$ cat src/rtl/grid_loader.sv
// grid_loader: receives a framed grid image over an 8N1 UART line and
// publishes it atomically on cells_0. Frame = 0xA5, P payload bytes, XOR checksum.
module grid_loader #(
    parameter int              N            = 8,
    parameter int              CLKS_PER_BIT = 104,
    parameter int              TIMEOUT_BITS = 20,
    parameter logic [N*N-1:0]  INIT         = '0
) (
    input  logic               clk,
    input  logic               rst,
    input  logic               uart_rx,
    output logic [N*N-1:0]     cells_0,
    output logic               load,
    output logic               busy,
    output logic               err
);

    localparam int NN      = N * N;
    localparam int P       = (NN + 7) / 8;
    localparam int HALF    = CLKS_PER_BIT / 2;
    localparam int TMO_LIM = TIMEOUT_BITS * CLKS_PER_BIT;
    localparam int CNT_W   = $clog2(CLKS_PER_BIT);
    localparam int TMO_W   = $clog2(TMO_LIM + 1);
    localparam int BCNT_W  = $clog2(P + 1);

    localparam logic [CNT_W-1:0]  HALF_M1   = CNT_W'(HALF - 1);
    localparam logic [CNT_W-1:0]  BIT_M1    = CNT_W'(CLKS_PER_BIT - 1);
    localparam logic [TMO_W-1:0]  TMO_M1    = TMO_W'(TMO_LIM - 1);
    localparam logic [BCNT_W-1:0] LAST_BYTE = BCNT_W'(P - 1);
    localparam logic [7:0]        HDR       = 8'hA5;

    typedef enum logic [1:0] {RX_IDLE, RX_START, RX_DATA, RX_STOP} rx_state_t;
    typedef enum logic [1:0] {WAIT_HDR, PAYLOAD, CHECKSUM} fr_state_t;

    // synchronizer and edge history
    logic              rx_meta_q, rx_sync_q, rx_prev_q;
    // byte receiver
    rx_state_t         rx_state_q, rx_state_d;
    logic [CNT_W-1:0]  clk_cnt_q, clk_cnt_d;
    logic [2:0]        bit_cnt_q, bit_cnt_d;
    logic [7:0]        shift_q, shift_d;
    // frame tracker
    fr_state_t         fr_state_q, fr_state_d;
    logic [BCNT_W-1:0] byte_cnt_q, byte_cnt_d;
    logic [7:0]        xor_q, xor_d;
    logic [NN-1:0]     shadow_q, shadow_d;
    logic [TMO_W-1:0]  tmo_q, tmo_d;
    // outputs
    logic [NN-1:0]     cells_q, cells_d;
    logic              load_q, load_d;
    logic              err_q, err_d;

    logic              start_edge;
    logic              byte_done;
    logic              stop_bad;
    logic              timeout;

    assign start_edge = (rx_state_q == RX_IDLE) && rx_prev_q && !rx_sync_q;

    // State register: every flop in the block, cleared by the active-low sync reset
    always_ff @(posedge clk) begin
        if (!rst) begin
            rx_meta_q  <= 1'b1;
            rx_sync_q  <= 1'b1;
            rx_prev_q  <= 1'b1;
            rx_state_q <= RX_IDLE;
            clk_cnt_q  <= '0;
            bit_cnt_q  <= '0;
            shift_q    <= '0;
            fr_state_q <= WAIT_HDR;
            byte_cnt_q <= '0;
            xor_q      <= '0;
            shadow_q   <= '0;
            tmo_q      <= '0;
            cells_q    <= INIT;
            load_q     <= 1'b0;
            err_q      <= 1'b0;
        end else begin
            rx_meta_q  <= uart_rx;
            rx_sync_q  <= rx_meta_q;
            rx_prev_q  <= rx_sync_q;
            rx_state_q <= rx_state_d;
            clk_cnt_q  <= clk_cnt_d;
            bit_cnt_q  <= bit_cnt_d;
            shift_q    <= shift_d;
            fr_state_q <= fr_state_d;
            byte_cnt_q <= byte_cnt_d;
            xor_q      <= xor_d;
            shadow_q   <= shadow_d;
            tmo_q      <= tmo_d;
            cells_q    <= cells_d;
            load_q     <= load_d;
            err_q      <= err_d;
        end
    end

    // Byte receiver: mid-start check, 8 LSB-first data samples, stop sample
    always_comb begin
        rx_state_d = rx_state_q;
        clk_cnt_d  = clk_cnt_q + CNT_W'(1);
        bit_cnt_d  = bit_cnt_q;
        shift_d    = shift_q;
        byte_done  = 1'b0;
        stop_bad   = 1'b0;
        case (rx_state_q)
            RX_IDLE: begin
                clk_cnt_d = '0;
                if (start_edge) rx_state_d = RX_START;
            end
            RX_START: begin
                if (clk_cnt_q == HALF_M1) begin
                    clk_cnt_d  = '0;
                    bit_cnt_d  = '0;
                    // a line already back high at mid-start was only a glitch
                    rx_state_d = rx_sync_q ? RX_IDLE : RX_DATA;
                end
            end
            RX_DATA: begin
                if (clk_cnt_q == BIT_M1) begin
                    clk_cnt_d = '0;
                    shift_d   = {rx_sync_q, shift_q[7:1]};
                    bit_cnt_d = bit_cnt_q + 3'd1;
                    if (bit_cnt_q == 3'd7) rx_state_d = RX_STOP;
                end
            end
            RX_STOP: begin
                if (clk_cnt_q == BIT_M1) begin
                    clk_cnt_d  = '0;
                    rx_state_d = RX_IDLE;
                    byte_done  = rx_sync_q;
                    stop_bad   = !rx_sync_q;
                end
            end
            default: rx_state_d = RX_IDLE;
        endcase
    end

    // Frame next-state: header hunt, payload capture into shadow, inter-byte timeout
    always_comb begin
        fr_state_d = fr_state_q;
        byte_cnt_d = byte_cnt_q;
        xor_d      = xor_q;
        shadow_d   = shadow_q;
        tmo_d      = '0;
        timeout    = 1'b0;
        // idle time is measured only while a frame is open and the receiver is quiet
        if (fr_state_q != WAIT_HDR && rx_state_q == RX_IDLE && !start_edge) begin
            if (tmo_q == TMO_M1) timeout = 1'b1;
            else                 tmo_d   = tmo_q + TMO_W'(1);
        end
        if (stop_bad || timeout) begin
            fr_state_d = WAIT_HDR;
        end else if (byte_done) begin
            case (fr_state_q)
                WAIT_HDR: begin
                    if (shift_q == HDR) begin
                        fr_state_d = PAYLOAD;
                        byte_cnt_d = '0;
                        xor_d      = '0;
                    end
                end
                PAYLOAD: begin
                    xor_d = xor_q ^ shift_q;
                    // bits beyond the grid fall outside this loop but still feed the XOR
                    for (int i = 0; i < NN; i++) begin
                        if ((i / 8) == int'(byte_cnt_q)) shadow_d[i] = shift_q[i % 8];
                    end
                    byte_cnt_d = byte_cnt_q + BCNT_W'(1);
                    if (byte_cnt_q == LAST_BYTE) fr_state_d = CHECKSUM;
                end
                CHECKSUM: fr_state_d = WAIT_HDR;
                default:  fr_state_d = WAIT_HDR;
            endcase
        end
    end

    // Outputs: commit shadow on a good checksum, flag stop, checksum and timeout errors
    always_comb begin
        cells_d = cells_q;
        load_d  = 1'b0;
        err_d   = 1'b0;
        if (stop_bad || timeout) begin
            err_d = 1'b1;
        end else if (byte_done && fr_state_q == CHECKSUM) begin
            if (shift_q == xor_q) begin
                cells_d = shadow_q;
                load_d  = 1'b1;
            end else begin
                err_d = 1'b1;
            end
        end
    end

    assign cells_0 = cells_q;
    assign load    = load_q;
    assign err     = err_q;
    assign busy    = (fr_state_q != WAIT_HDR);

endmodule
$ cat config.mk
export PLATFORM = ihp-sg13g2
export DESIGN_NAME = grid_loader
export DESIGN_NICKNAME = d
export VERILOG_FILES = /design/src/rtl/grid_loader.sv
export SDC_FILE = /design/constraint.sdc
export NUM_CORES = 1
export LEC_CHECK = 0
export BUFFER_PORTS_ARGS = -buffer_cell sg13g2_buf_2
export CAP_MARGIN = 20
export CORE_MARGIN = 20
export CORE_UTILIZATION = 60
export CTS_CLUSTER_DIAMETER = 200
export CTS_CLUSTER_SIZE = 6
export DETAILED_ROUTE_END_ITERATION = 10
export GPL_TIMING_DRIVEN = 0
export MAX_ROUTING_LAYER = Metal4
export PLACE_DENSITY = 0.91
export SLEW_MARGIN = 20
export SYNTH_ARGS = -nofsm -noshare
export SYNTH_HDL_FRONTEND = slang
export SYNTH_SLANG_ARGS = --single-unit
$ cat constraint.sdc
create_clock -name clk -period 2.6 [get_ports clk]
set_input_delay 0.39 -clock clk [delete_from_list [all_inputs] [get_ports clk]]
set_output_delay 0.39 -clock clk [all_outputs]
set_load 0.005 [all_outputs]
* Word-level counts from Yosys, hierarchy flattened
Index checks and enable logic that the tools add are counted.
Storage, ports and cells: output and inout bits 67, register bits after elaboration 179, word-level logic and storage cells 119
Operators by class: bitwise logic cells 5, equal/unequal tests 26, $add $sub $neg 4, reduce and logical (&&, ||, !) cells 32, mux-type cells 30
Operators with widths (count):
- 4-bit AND reduction | 9
- 7-bit one-hot mux with 3 select lines | 1
- 4-bit == test, first input constant | 4
- 2-bit two-way mux | 8
- 8-bit one-hot mux with 2 select lines | 1
- 7-bit two-way mux | 2
- 2-bit inequality test, second input constant | 7
- 12-bit by 1-bit adder with 12-bit output, second input constant | 1
- 12-bit == test, second input constant | 1
- 1-bit two-way mux | 10
- 3-bit AND reduction | 3
- 3-bit by 4-bit == test with 1-bit output, first input constant | 2
- 8-bit == test | 1
- 8-bit == test, second input constant | 1
- 8-bit two-way mux | 1
- 2-bit one-hot mux with 4 select lines | 1
- 4-bit one-hot mux with 2 select lines | 1
- 8-bit bitwise XOR | 1
- 7-bit by 1-bit adder with 7-bit output, second input constant | 1
- 7-bit by 6-bit == test with 1-bit output, second input constant | 1
- 7-bit == test, second input constant | 1
- 2-bit == test, second input constant | 3
- 3-bit two-way mux | 2
- 3-bit one-hot mux with 2 select lines | 1
- 19 further kinds | 33

* Longest topological paths before layout
Gate-level depths: netlist of run 1.
depth after elaboration 9, gate-level depth with buffers 11, mapped depth without buffers 5

* Least setup slack after synthesis of run 1
No wires, ideal clock.
kind reg2reg, from reg clk_cnt_q[3], to reg cells_q[42] (netlist: cells_0[42]), clock period less this slack 1.313 ns, cell stages (with the launch flop) 12, data arrival time 1.197 ns, data required time 2.483 ns, path slack 1.287 ns, path through dfrbpq_1 buf_8 or2_1 buf_4 nor4_2 buf_8 nand4_1 buf_4 buf_16 buf_16 nand2b_1 nand2_1
Between the ends: word-level cells in the longest chain between the ends 6, elaborated cells between the ends (all ways) 9, those cells by class eq/ne: 1; mux: 4; bitwise: 1; reduce/logical: 3
Ends and longest elaborated chain:
- start, declared | RTL line 39 | logic [CNT_W-1:0] clk_cnt_q, clk_cnt_d;
- start signal, assigned | RTL line 83 | clk_cnt_q <= clk_cnt_d;
- 7-bit == test (*) | RTL line 127 | if (clk_cnt_q == BIT_M1) begin
- 1-bit two-way mux | RTL line 127
- 1-bit two-way mux | RTL line 105 | case (rx_state_q)
- 1-bit logical OR | RTL line 182 | if (stop_bad || timeout) begin
- 1-bit inverter (no source line)
- 3-bit AND reduction (no source line) (*)
- end signal, assigned | RTL line 91 | cells_q <= cells_d;
- end, declared | RTL line 49 | logic [NN-1:0] cells_q, cells_d;
Mark *: on every way between the ends. The rest lies on a longest branch, timed or not. A chain may end at the register's enable or synchronous reset.

* Final worst setup path of run 1
from reg rx_state_q[1], to reg cells_q[44] (netlist: cells_0[44])
Between the ends: word-level cells in the longest chain between the ends 9, elaborated cells between the ends (all ways) 14, those cells by class eq/ne: 1; mux: 3; bitwise: 1; reduce/logical: 9
Ends and longest elaborated chain:
- start, declared | RTL line 38 | rx_state_t rx_state_q, rx_state_d;
- start signal, assigned | RTL line 82 | rx_state_q <= rx_state_d;
- 2-bit zero test | RTL line 58, 147
- 1-bit logical AND (2 in series) | RTL line 58 | assign start_edge = (rx_state_q == RX_IDLE) && rx_prev_q && !rx_sync_q;
- 1-bit zero test | RTL line 147 | if (fr_state_q != WAIT_HDR && rx_state_q == RX_IDLE && !start_edge) begin
- 1-bit logical AND | RTL line 147
- 1-bit two-way mux | RTL line 147
- 1-bit logical OR | RTL line 182
- 1-bit inverter (no source line)
- 3-bit AND reduction (no source line) (*)
Marks and branches as above.

==> results.cfg, run 1 <==
[run_status]
outcome = finished, violations left
failed_checks = fanout limit

[power_and_ir_drop]
vdd_drop_max_mv = 5.19
switching_share_pct = 14.9
p_leak_uw = 0.489
p_seq_share_pct = 56.8
clockPowerShare_pct = 41.8
power_switching_uw = 978
p_int_uw = 5590
comb_power_share_pct = 1.4
powerDensity_mw_per_mm2 = 338

[floorplan]
die_area_mm2 = 0.0403
rows = 41
die_w_um = 201
die_h_um = 201
core_mm2 = 0.0248
tap-cell-count = 0
start_util_pct = 62.4
num_io_pins = 70

[final_layout]
instances_no_fill = 1219
fillCellCount = 955
syn_to_final_growth_pct = 25.1
nets = 1211
regArea_mm2 = 0.00877
n_antenna_cell = 0
multi_input_area_mm2 = 0.00555
drive_gt1_share_pct = 14.4

[drt]
vias_per_cell = 5.82
routed_wl_um = 31900
drt-initial-drc-count = 497
vias = 7099
routedWlPerCell_um = 26.2
firstDrtPassIters = 5
drc_errors = 0
ant_nets = 0

[flow_run]
maxCapViolCount = 0

[timing]
rsz0062_at_grt = false
hold_viol_final = 0
hold_ws_ns = 0.183
fin_skew_ns = 0.0234
period_share_pct = 88.4
drv_slew = 0
worst_slack_ns = 0.301
slew_headroom_pct = 85.6
finalSetupViolations = 0
clock.fmax_mhz = 435
min_period_ns = 2.30
setup_tns_ns = 0
worstMarginPinSlew_ns = 0.360
drv_fanout = 1

[place]
dp_slack_ns = 0.171
place_inst = 1157
io_buffers = 68
dp_hpwl_um = 22400
place_congestion = 0.567

[setup_path]
crit_arrival_ns = 2.55
crit_path_start_kind = flop
crit_path_max_fanout = 8
end_kind = flop
required_ns = 2.85
worstSetupPathType = flop to flop

[grt]
grtUsageTotal_pct = 14.9
grt_pass1_wl_um = 50100
grtUsagemetal3_pct = 14.9
grt_max_degree = 17
grt.busiest_layer = Metal2
overflow = 0
grtUsagemetal4_pct = 0.665
grt_pass1_vias = 7293
gr-usage-metal2_pct = 29.1
antenna_found_initial = 0

[synthesis]
synth_common_cells = 179 x dfrbpq_1, 107 x nand2_1, 95 x o21ai_1
avgSynthCellArea_um2 = 18.1
synth_area_mm2 = 0.0155
synth_area_leaders = dfrbpq_1 57%, o21ai_1 5.6%, nand2_1 5.0%
synth.most_common_cell = dfrbpq_1
synth_ff_type = dfrbpq_1
ys_types = 34
synthCells = 855
netlist.area_leader.share_pct = 56.6
yosysSeqAreaShare_pct = 56.6
ys_ff_latch = 179
yosysWarningCount = 1
yosys.area.top_type = dfrbpq_1

[clock_tree]
cts_tree = done
clkTransAtPathRegs_ns = 0.03
clockRootBuffer = buf_8
clock_sinks = 179
clk_latency_ns = 0.38
clk_path_buf_depth = 3
cts-buffers-inserted = 49
htreeDepth = 5

[min_path]
hold_path.class = primary input to flop
layer usage:
layer	routed length (um)	vias to the layer above
Metal3	12400	311
Metal1	-	3539
Metal2	17500	3249
Metal5	0	-
Metal4	2020	0
sequential cells by signal, summed over array words and instances, names as in the netlist, 2 cells and up:
signal,cells
bit_cnt_q,3
byte_cnt_q,4
cells_0,64
clk_cnt_q,7
fr_state_q,2
rx_state_q,2
shadow_q,64
shift_q,8
tmo_q,12
xor_q,8
power groups by stage:
stage | Clock (uW) | Sequential [uW] | Combinational, uW
global placement | 0 | 3760 | 73.1
detailed placement | 0 | 3760 | 82.4
floorplan | 0 | 3760 | 59.0
global route | 2880 | 3730 | 104
CTS | 2750 | 3730 | 83.5
finish | 2740 | 3730 | 92.8
stage by stage:
| stage | instance area (um2) | power, uW | util [%] |
|---|---|---|---|
| after floorplan | 16800 | 3820 | - |
| after global placement | 17400 | 3830 | 70.1 |
| after detailed placement | 17800 | 3840 | 71.7 |
| after CTS | 19400 | 6560 | 78.1 |
| after global routing | 19400 | 6710 | 78.1 |
| final | 19400 | 6560 | 78.1 |
final timing paths:
path / from / to / slack, ns / cells after the start
max: rx_state_q[1] / cells_0[44] / 0.30 / 15
min: uart_rx / rx_meta_q / 0.18 / 2
max reg2reg: rx_state_q[1] / cells_0[44] / 0.30 / 15
min reg2reg: rx_meta_q / rx_sync_q / 0.27 / 1
critical path, cell delays in order (launching register included):
cell      delay, ns
dfrbpq_1       0.19
buf_8          0.08
buf_1          0.15
nand3_1        0.11
buf_4          0.11
nor4_2         0.15
buf_8          0.12
buf_1          0.17
nand4_1        0.19
buf_4          0.14
buf_16         0.08
buf_2          0.20
buf_16         0.13
buf_1          0.17
nand2b_1       0.14
nand2_1        0.05
cell usage in the layout, fill, tap and decap left out, types with 8 or more instances in the layout:
cell type    n
xnor2_1      8
buf_16      19
tiehi      179
buf_8       53
buf_2       93
mux2_1      29
dfrbpq_1   179
nand3_1     80
nand2_1    107
nor4_1      14
nor3_1      14
inv_1       27
nand3b_1     9
o21ai_1     95
a21oi_1     22
nand2b_1    73
buf_1       79
nor2_1      46
xor2_1      18
and2_1      35
area by class of cell:
type	instances	area share, %
sequential	179	45.2
multi-input combinational	583	28.6
clock buffer	49	7.75
tie	179	6.70
buffer	78	5.68
timing repair buffer	124	5.28
inverter	14	0.393
clock inverter	13	0.365
cell families after synthesis:
logic type / after synthesis / synth area share, %
buffers and inverters: 92 / 7.59
and+or+nand+nor: 406 / 22.7
DFF: 179 / 56.6
other: 1 / 0.0468
muxes: 29 / 3.39
xor gates and xnor gates: 26 / 2.43
AOI/OAI and AO/OA: 122 / 7.23
timing repair:
item | in CTS | in global routing
setup buffers | 0 | 0
endpoints found under the setup margin | 0 | 8
hold buffers | 0 | 0
resized for setup | 0 | 1
(Power assumes the default switching activity.)
==> run 2: changes to the inputs <==
PLACE_DENSITY = 0.83   (was 0.91)
==> run 2 against run 1 <==
The flow still finishes with violations (fanout limit). Non-clock buffer count unchanged. First-iteration DRC count shrank 11%. Cell count unchanged. Combinational power fell by 3.0%. Die area unchanged. Sequential power is essentially flat. Routed wire length shrank 6.3%. Core utilization hardly changed. Cell area is essentially flat. Register-to-register slack got worse by 0.15 ns. Sequential share of layout area about the same. Critical endpoint is now cells_0[46].
==> results.cfg, run 2 (synthesized netlist as in run 1, its figures left out) <==
[run_status]
outcome = finished, violations left
failed_checks = fanout limit

[clock_tree]
cts_tree = done
clk_latency_ns = 0.37
cts-buffers-inserted = 49
clkTransAtPathRegs_ns = 0.03
htreeDepth = 5
clock_sinks = 179
cts_resized = 0
post_cts.repair.setup_buffers = 0
hold_buffers = 0
clk_path_buf_depth = 3
clockRootBuffer = buf_8

[drt]
routedWlPerCell_um = 24.5
firstDrtPassIters = 5
drt-initial-drc-count = 442
routed_wl_um = 29900
vias = 6827
vias_per_cell = 5.60
drc_errors = 0
ant_nets = 0

[timing]
worstMarginPinSlew_ns = 0.497
hold_viol_final = 0
rsz0062_at_grt = false
finalSetupViolations = 0
fin_skew_ns = 0.00516
setup_tns_ns = 0
slew_headroom_pct = 80.2
drv_fanout = 1
period_share_pct = 94.1
clock.fmax_mhz = 409
min_period_ns = 2.45
drv_slew = 0
hold_ws_ns = 0.181

[place]
place_congestion = 0.568
io_buffers = 68
dp_hpwl_um = 22400

[floorplan]
rows = 41
start_util_pct = 62.4
core_mm2 = 0.0248
die_h_um = 201
die_area_mm2 = 0.0403
die_w_um = 201
num_io_pins = 70
tap-cell-count = 0

[setup_path]
crit_path_max_fanout = 8
cp_top_family = buffers and inverters
crit_chain = buf_8 -> buf_1 -> nand3_1 -> buf_4 -> nor4_2 -> buf_8 -> buf_1 -> nand4_1 -> buf_4 -> buf_16 -> buf_1 -> buf_16 -> buf_1 -> nand2b_1 -> nand2_1
crit_path_start_kind = flop
crit_arrival_ns = 2.70
required_ns = 2.85
end_kind = flop
crit_top_cell = buf_1
cp.buffers_inverters = 10
worstSetupPathType = flop to flop
max_stage_delay_ns = 0.32
slowest_stage = buf_1

[final_layout]
nets = 1211
drive_gt1_share_pct = 14.4
n_antenna_cell = 0
final_cell_mix = 179 x dfrbpq_1, 179 x tiehi, 107 x nand2_1
syn_to_final_growth_pct = 25.1
fillCellCount = 998

[power_and_ir_drop]
p_leak_uw = 0.482
powerDensity_mw_per_mm2 = 337
vdd_drop_max_mv = 4.01

[grt]
overflow = 0
grt_max_degree = 17
grtUsageTotal_pct = 13.9
antenna_found_initial = 0
grt_pass1_vias = 6921
grt_pass1_wl_um = 46400

[min_path]
hold_path.class = primary input to flop

[flow_run]
maxCapViolCount = 0
## run 2: changes by cell type in the layout (fill, tap and decap cells not counted)
cell / delta
buf_1: +1
buf_2: -1
## run 2: per-stage QoR
stage / instances / setup slack, ns / instance area, um2 / power (uW) / util (%)
global route: 1219 / 0.0252 / 19400 / 6690 / 78.1
detailed placement: 1157 / 0.196 / 17800 / 3840 / 71.7
global placement: 1101 / 1.05 / 17400 / 3830 / 70.1
floorplan: 1033 / 1.29 / 16800 / 3820 / -
finish: 1219 / 0.154 / 19400 / 6530 / 78.1
CTS: 1219 / 0.165 / 19400 / 6550 / 78.1
## run 2: area by class of cell
class                           count  area, um2  area share, %
Sequential cell                   179       8770           45.2
Multi-Input combinational cell    583       5550           28.6
Clock buffer                       49       1500           7.75
Tie cell                          179       1300           6.70
Buffer                             78       1100           5.68
Timing Repair Buffer              124       1020           5.28
Inverter                           14       76.2          0.393
Clock inverter                     13       70.8          0.365
## run 2: report_power, final
| group | internal, uW | switching, uW |
|---|---|---|
| Combinational | 18.1 | 71.7 |
| Clock | 1840 | 872 |
| Sequential | 3730 | 1.08 |
| Total | 5590 | 944 |
## run 2: final timing paths
| path | depth (start not counted) | end | startpoint | slack, ns |
|---|---|---|---|---|
| hold reg to reg | 1 | rx_sync_q | rx_meta_q | 0.28 |
| hold / removal | 2 | rx_meta_q | uart_rx | 0.18 |
| setup / recovery | 15 | cells_0[46] | rx_state_q[1] | 0.15 |
| setup reg to reg | 15 | cells_0[46] | rx_state_q[1] | 0.15 |
## run 2: layer usage
metal   track usage, %  up-vias  part of all wire, %  wire length [um]
Metal1               -     3542                    -                 -
Metal2            26.5     3042                   54             16200
Metal3            14.6      243                   41             12200
Metal4           0.188        0                  5.0              1490
Metal5               -        -                    0                 0
## run 2: worst register-to-register path, stage delays in order (launching register included)
cell	delay, ns
dfrbpq_1	0.18
buf_8	0.07
buf_1	0.15
nand3_1	0.11
buf_4	0.11
nor4_2	0.15
buf_8	0.11
buf_1	0.16
nand4_1	0.19
buf_4	0.14
buf_16	0.08
buf_1	0.32
buf_16	0.17
buf_1	0.19
nand2b_1	0.14
nand2_1	0.05
==> run 3: changes to the inputs <==
ABC_AREA = 1   (was unset)
==> run 3 against run 2 <==
The flow still finishes with violations (fanout limit). Non-clock buffer count rose by 3. Sequential cell count did not move. Synthesized cell count rose by 3.4%. Clock skew rose by 0.0015 ns. Setup slack improved by 0.20 ns. First-iteration DRC count rose by 7.0%. Combinational power rose by 16%. Cell area fell by 1.6%. Clock power barely moved. Cell count rose by 3.4%. Critical path type unchanged.
==> results.cfg, run 3 <==
[floorplan]
die_area_mm2 = 0.0395
rows = 41
tap-cell-count = 0
die_h_um = 199
start_util_pct = 61.6
die_w_um = 199
core_mm2 = 0.0245
num_io_pins = 70

[drt]
routedWlPerCell_um = 25.0
drc_errors = 0
routed_wl_um = 31500
ant_nets = 0
wl_metal4_um = 1660
vias = 7268
metal2Wirelength_um = 16400
firstDrtPassIters = 5
wl_metal3_um = 13400
drt-initial-drc-count = 473
vias_per_cell = 5.77

[flow_run]
maxCapViolCount = 0

[synthesis]
ys_ff_latch = 179
yosysWarningCount = 1
synth_ff_type = dfrbpq_1
synth.most_common_cell = dfrbpq_1
yosysSeqAreaShare_pct = 58.0
synthCells = 884
ys_types = 29
netlist.area_leader.share_pct = 58.0
avgSynthCellArea_um2 = 17.1
synth_area_mm2 = 0.0151
synth_common_cells = 179 x dfrbpq_1, 157 x nand2_1, 148 x a21oi_1
synth_area_leaders = dfrbpq_1 58%, a21oi_1 8.9%, nand3_1 8.2%
yosys.area.top_type = dfrbpq_1

[power_and_ir_drop]
vdd_drop_max_mv = 3.24
p_leak_uw = 0.464
powerDensity_mw_per_mm2 = 343

[clock_tree]
cts-buffers-inserted = 49
htreeDepth = 5
clk_latency_ns = 0.37
clk_path_buf_depth = 3
clkTransAtPathRegs_ns = 0.03
clockRootBuffer = buf_8
post_cts.repair.setup_buffers = 0
cts_resized = 0
clock_sinks = 179
cts_tree = done
hold_buffers = 0

[grt]
grt_pass1_vias = 7313
antenna_found_initial = 0
grt_max_degree = 17
grtUsageTotal_pct = 14.9
grt_pass1_wl_um = 48700
overflow = 0

[final_layout]
n_antenna_cell = 0
instances_no_fill = 1260
final_cell_mix = 179 x dfrbpq_1, 179 x tiehi, 157 x nand2_1
fin_util_pct = 77.8
drive_gt1_share_pct = 14.8
fillCellCount = 1004
syn_to_final_growth_pct = 26.3
nets = 1252

[timing]
rsz0062_at_grt = false
setup_tns_ns = 0
finalSetupViolations = 0
hold_ws_ns = 0.190
clock.fmax_mhz = 445
drv_fanout = 1
slew_headroom_pct = 86.5
drv_slew = 0
min_period_ns = 2.25
fin_skew_ns = 0.00665
period_share_pct = 86.4
hold_viol_final = 0
worstMarginPinSlew_ns = 0.338

[setup_path]
r2r-end = cells_0[56]
required_ns = 2.83
crit_start = shift_q[6]
crit_arrival_ns = 2.47
r2r-start = shift_q[6]
r2r_setup_slack_ns = 0.35
crit_path_max_fanout = 8
reg2reg_depth = 13
worstSetupPathType = flop to flop
crit_path_start_kind = flop
end_kind = flop

[place]
place_congestion = 0.593
io_buffers = 68
place_inst = 1198
dp_hpwl_um = 23100

[min_path]
hp-start = uart_rx
hold_path.class = primary input to flop
holdPathStages = 2
whs_endpoint = rx_meta_q

[run_status]
failed_checks = fanout limit
outcome = finished, violations left
-- run 3: area by class of cell --
| class | count | area (um2) | area share (%) |
|---|---|---|---|
| multi-input cells | 601 | 5260 | 27.5 |
| clock buffers | 49 | 1500 | 7.88 |
| flip-flops and latches | 179 | 8770 | 45.9 |
| clock inverters | 13 | 70.8 | 0.371 |
| plain buffers | 69 | 882 | 4.62 |
| repair buffers | 136 | 1110 | 5.82 |
| tie cells | 179 | 1300 | 6.80 |
| inverters | 34 | 200 | 1.05 |
-- run 3: metal layers --
metal | vias to the layer above | track usage (%) | share of wire [%]
Metal5 | - | - | 0
Metal4 | 0 | 0.272 | 5.3
Metal3 | 251 | 16.2 | 43
Metal2 | 3336 | 28.0 | 52
Metal1 | 3681 | - | -
-- run 3: power by group --
part           internal (uW)  switching [uW]  total [uW]
Combinational           19.7            83.9         104
Sequential              3730            4.48        3740
Clock                   1840             872        2710
Total                   5590             960        6550
-- run 3: kinds of logic after synthesis --
logic type / count (synthesis) / share of synthesized area [%]
flip-flops: 179 / 58.0
XOR/XNOR: 11 / 1.06
AND/OR/NAND/NOR: 419 / 23.2
AO/OA/AOI/OAI: 171 / 10.6
buffers and inverters: 103 / 7.15
other: 1 / 0.0480
-- run 3: per-stage QoR --
stage	total power [uW]	cell area, um2	worst slack, ns
after global placement	3860	17000	1.16
after CTS	6570	19100	0.455
final	6550	19100	0.353
after detailed placement	3870	17500	0.540
after global routing	6720	19100	0.314
after floorplan	3840	16400	1.44
-- run 3: worst max-delay path by stage --
stage	end	slack, ns	depth (start not counted)
floorplan	cells_0[0]	1.44	9
global placement	cells_0[32]	1.16	5
detailed placement	cells_0[56]	0.54	13
CTS	cells_0[56]	0.45	13
global route	cells_0[56]	0.31	13
finish	cells_0[56]	0.35	13
-- run 3: critical path, stage by stage (launching register included) --
cell,delay (ns)
dfrbpq_1,0.18
buf_4,0.10
buf_1,0.27
xor2_1,0.25
nor4_1,0.08
and2_1,0.10
buf_2,0.10
nand2_2,0.04
buf_4,0.12
buf_1,0.29
buf_8,0.16
buf_1,0.17
nand2_1,0.12
a21oi_1,0.12
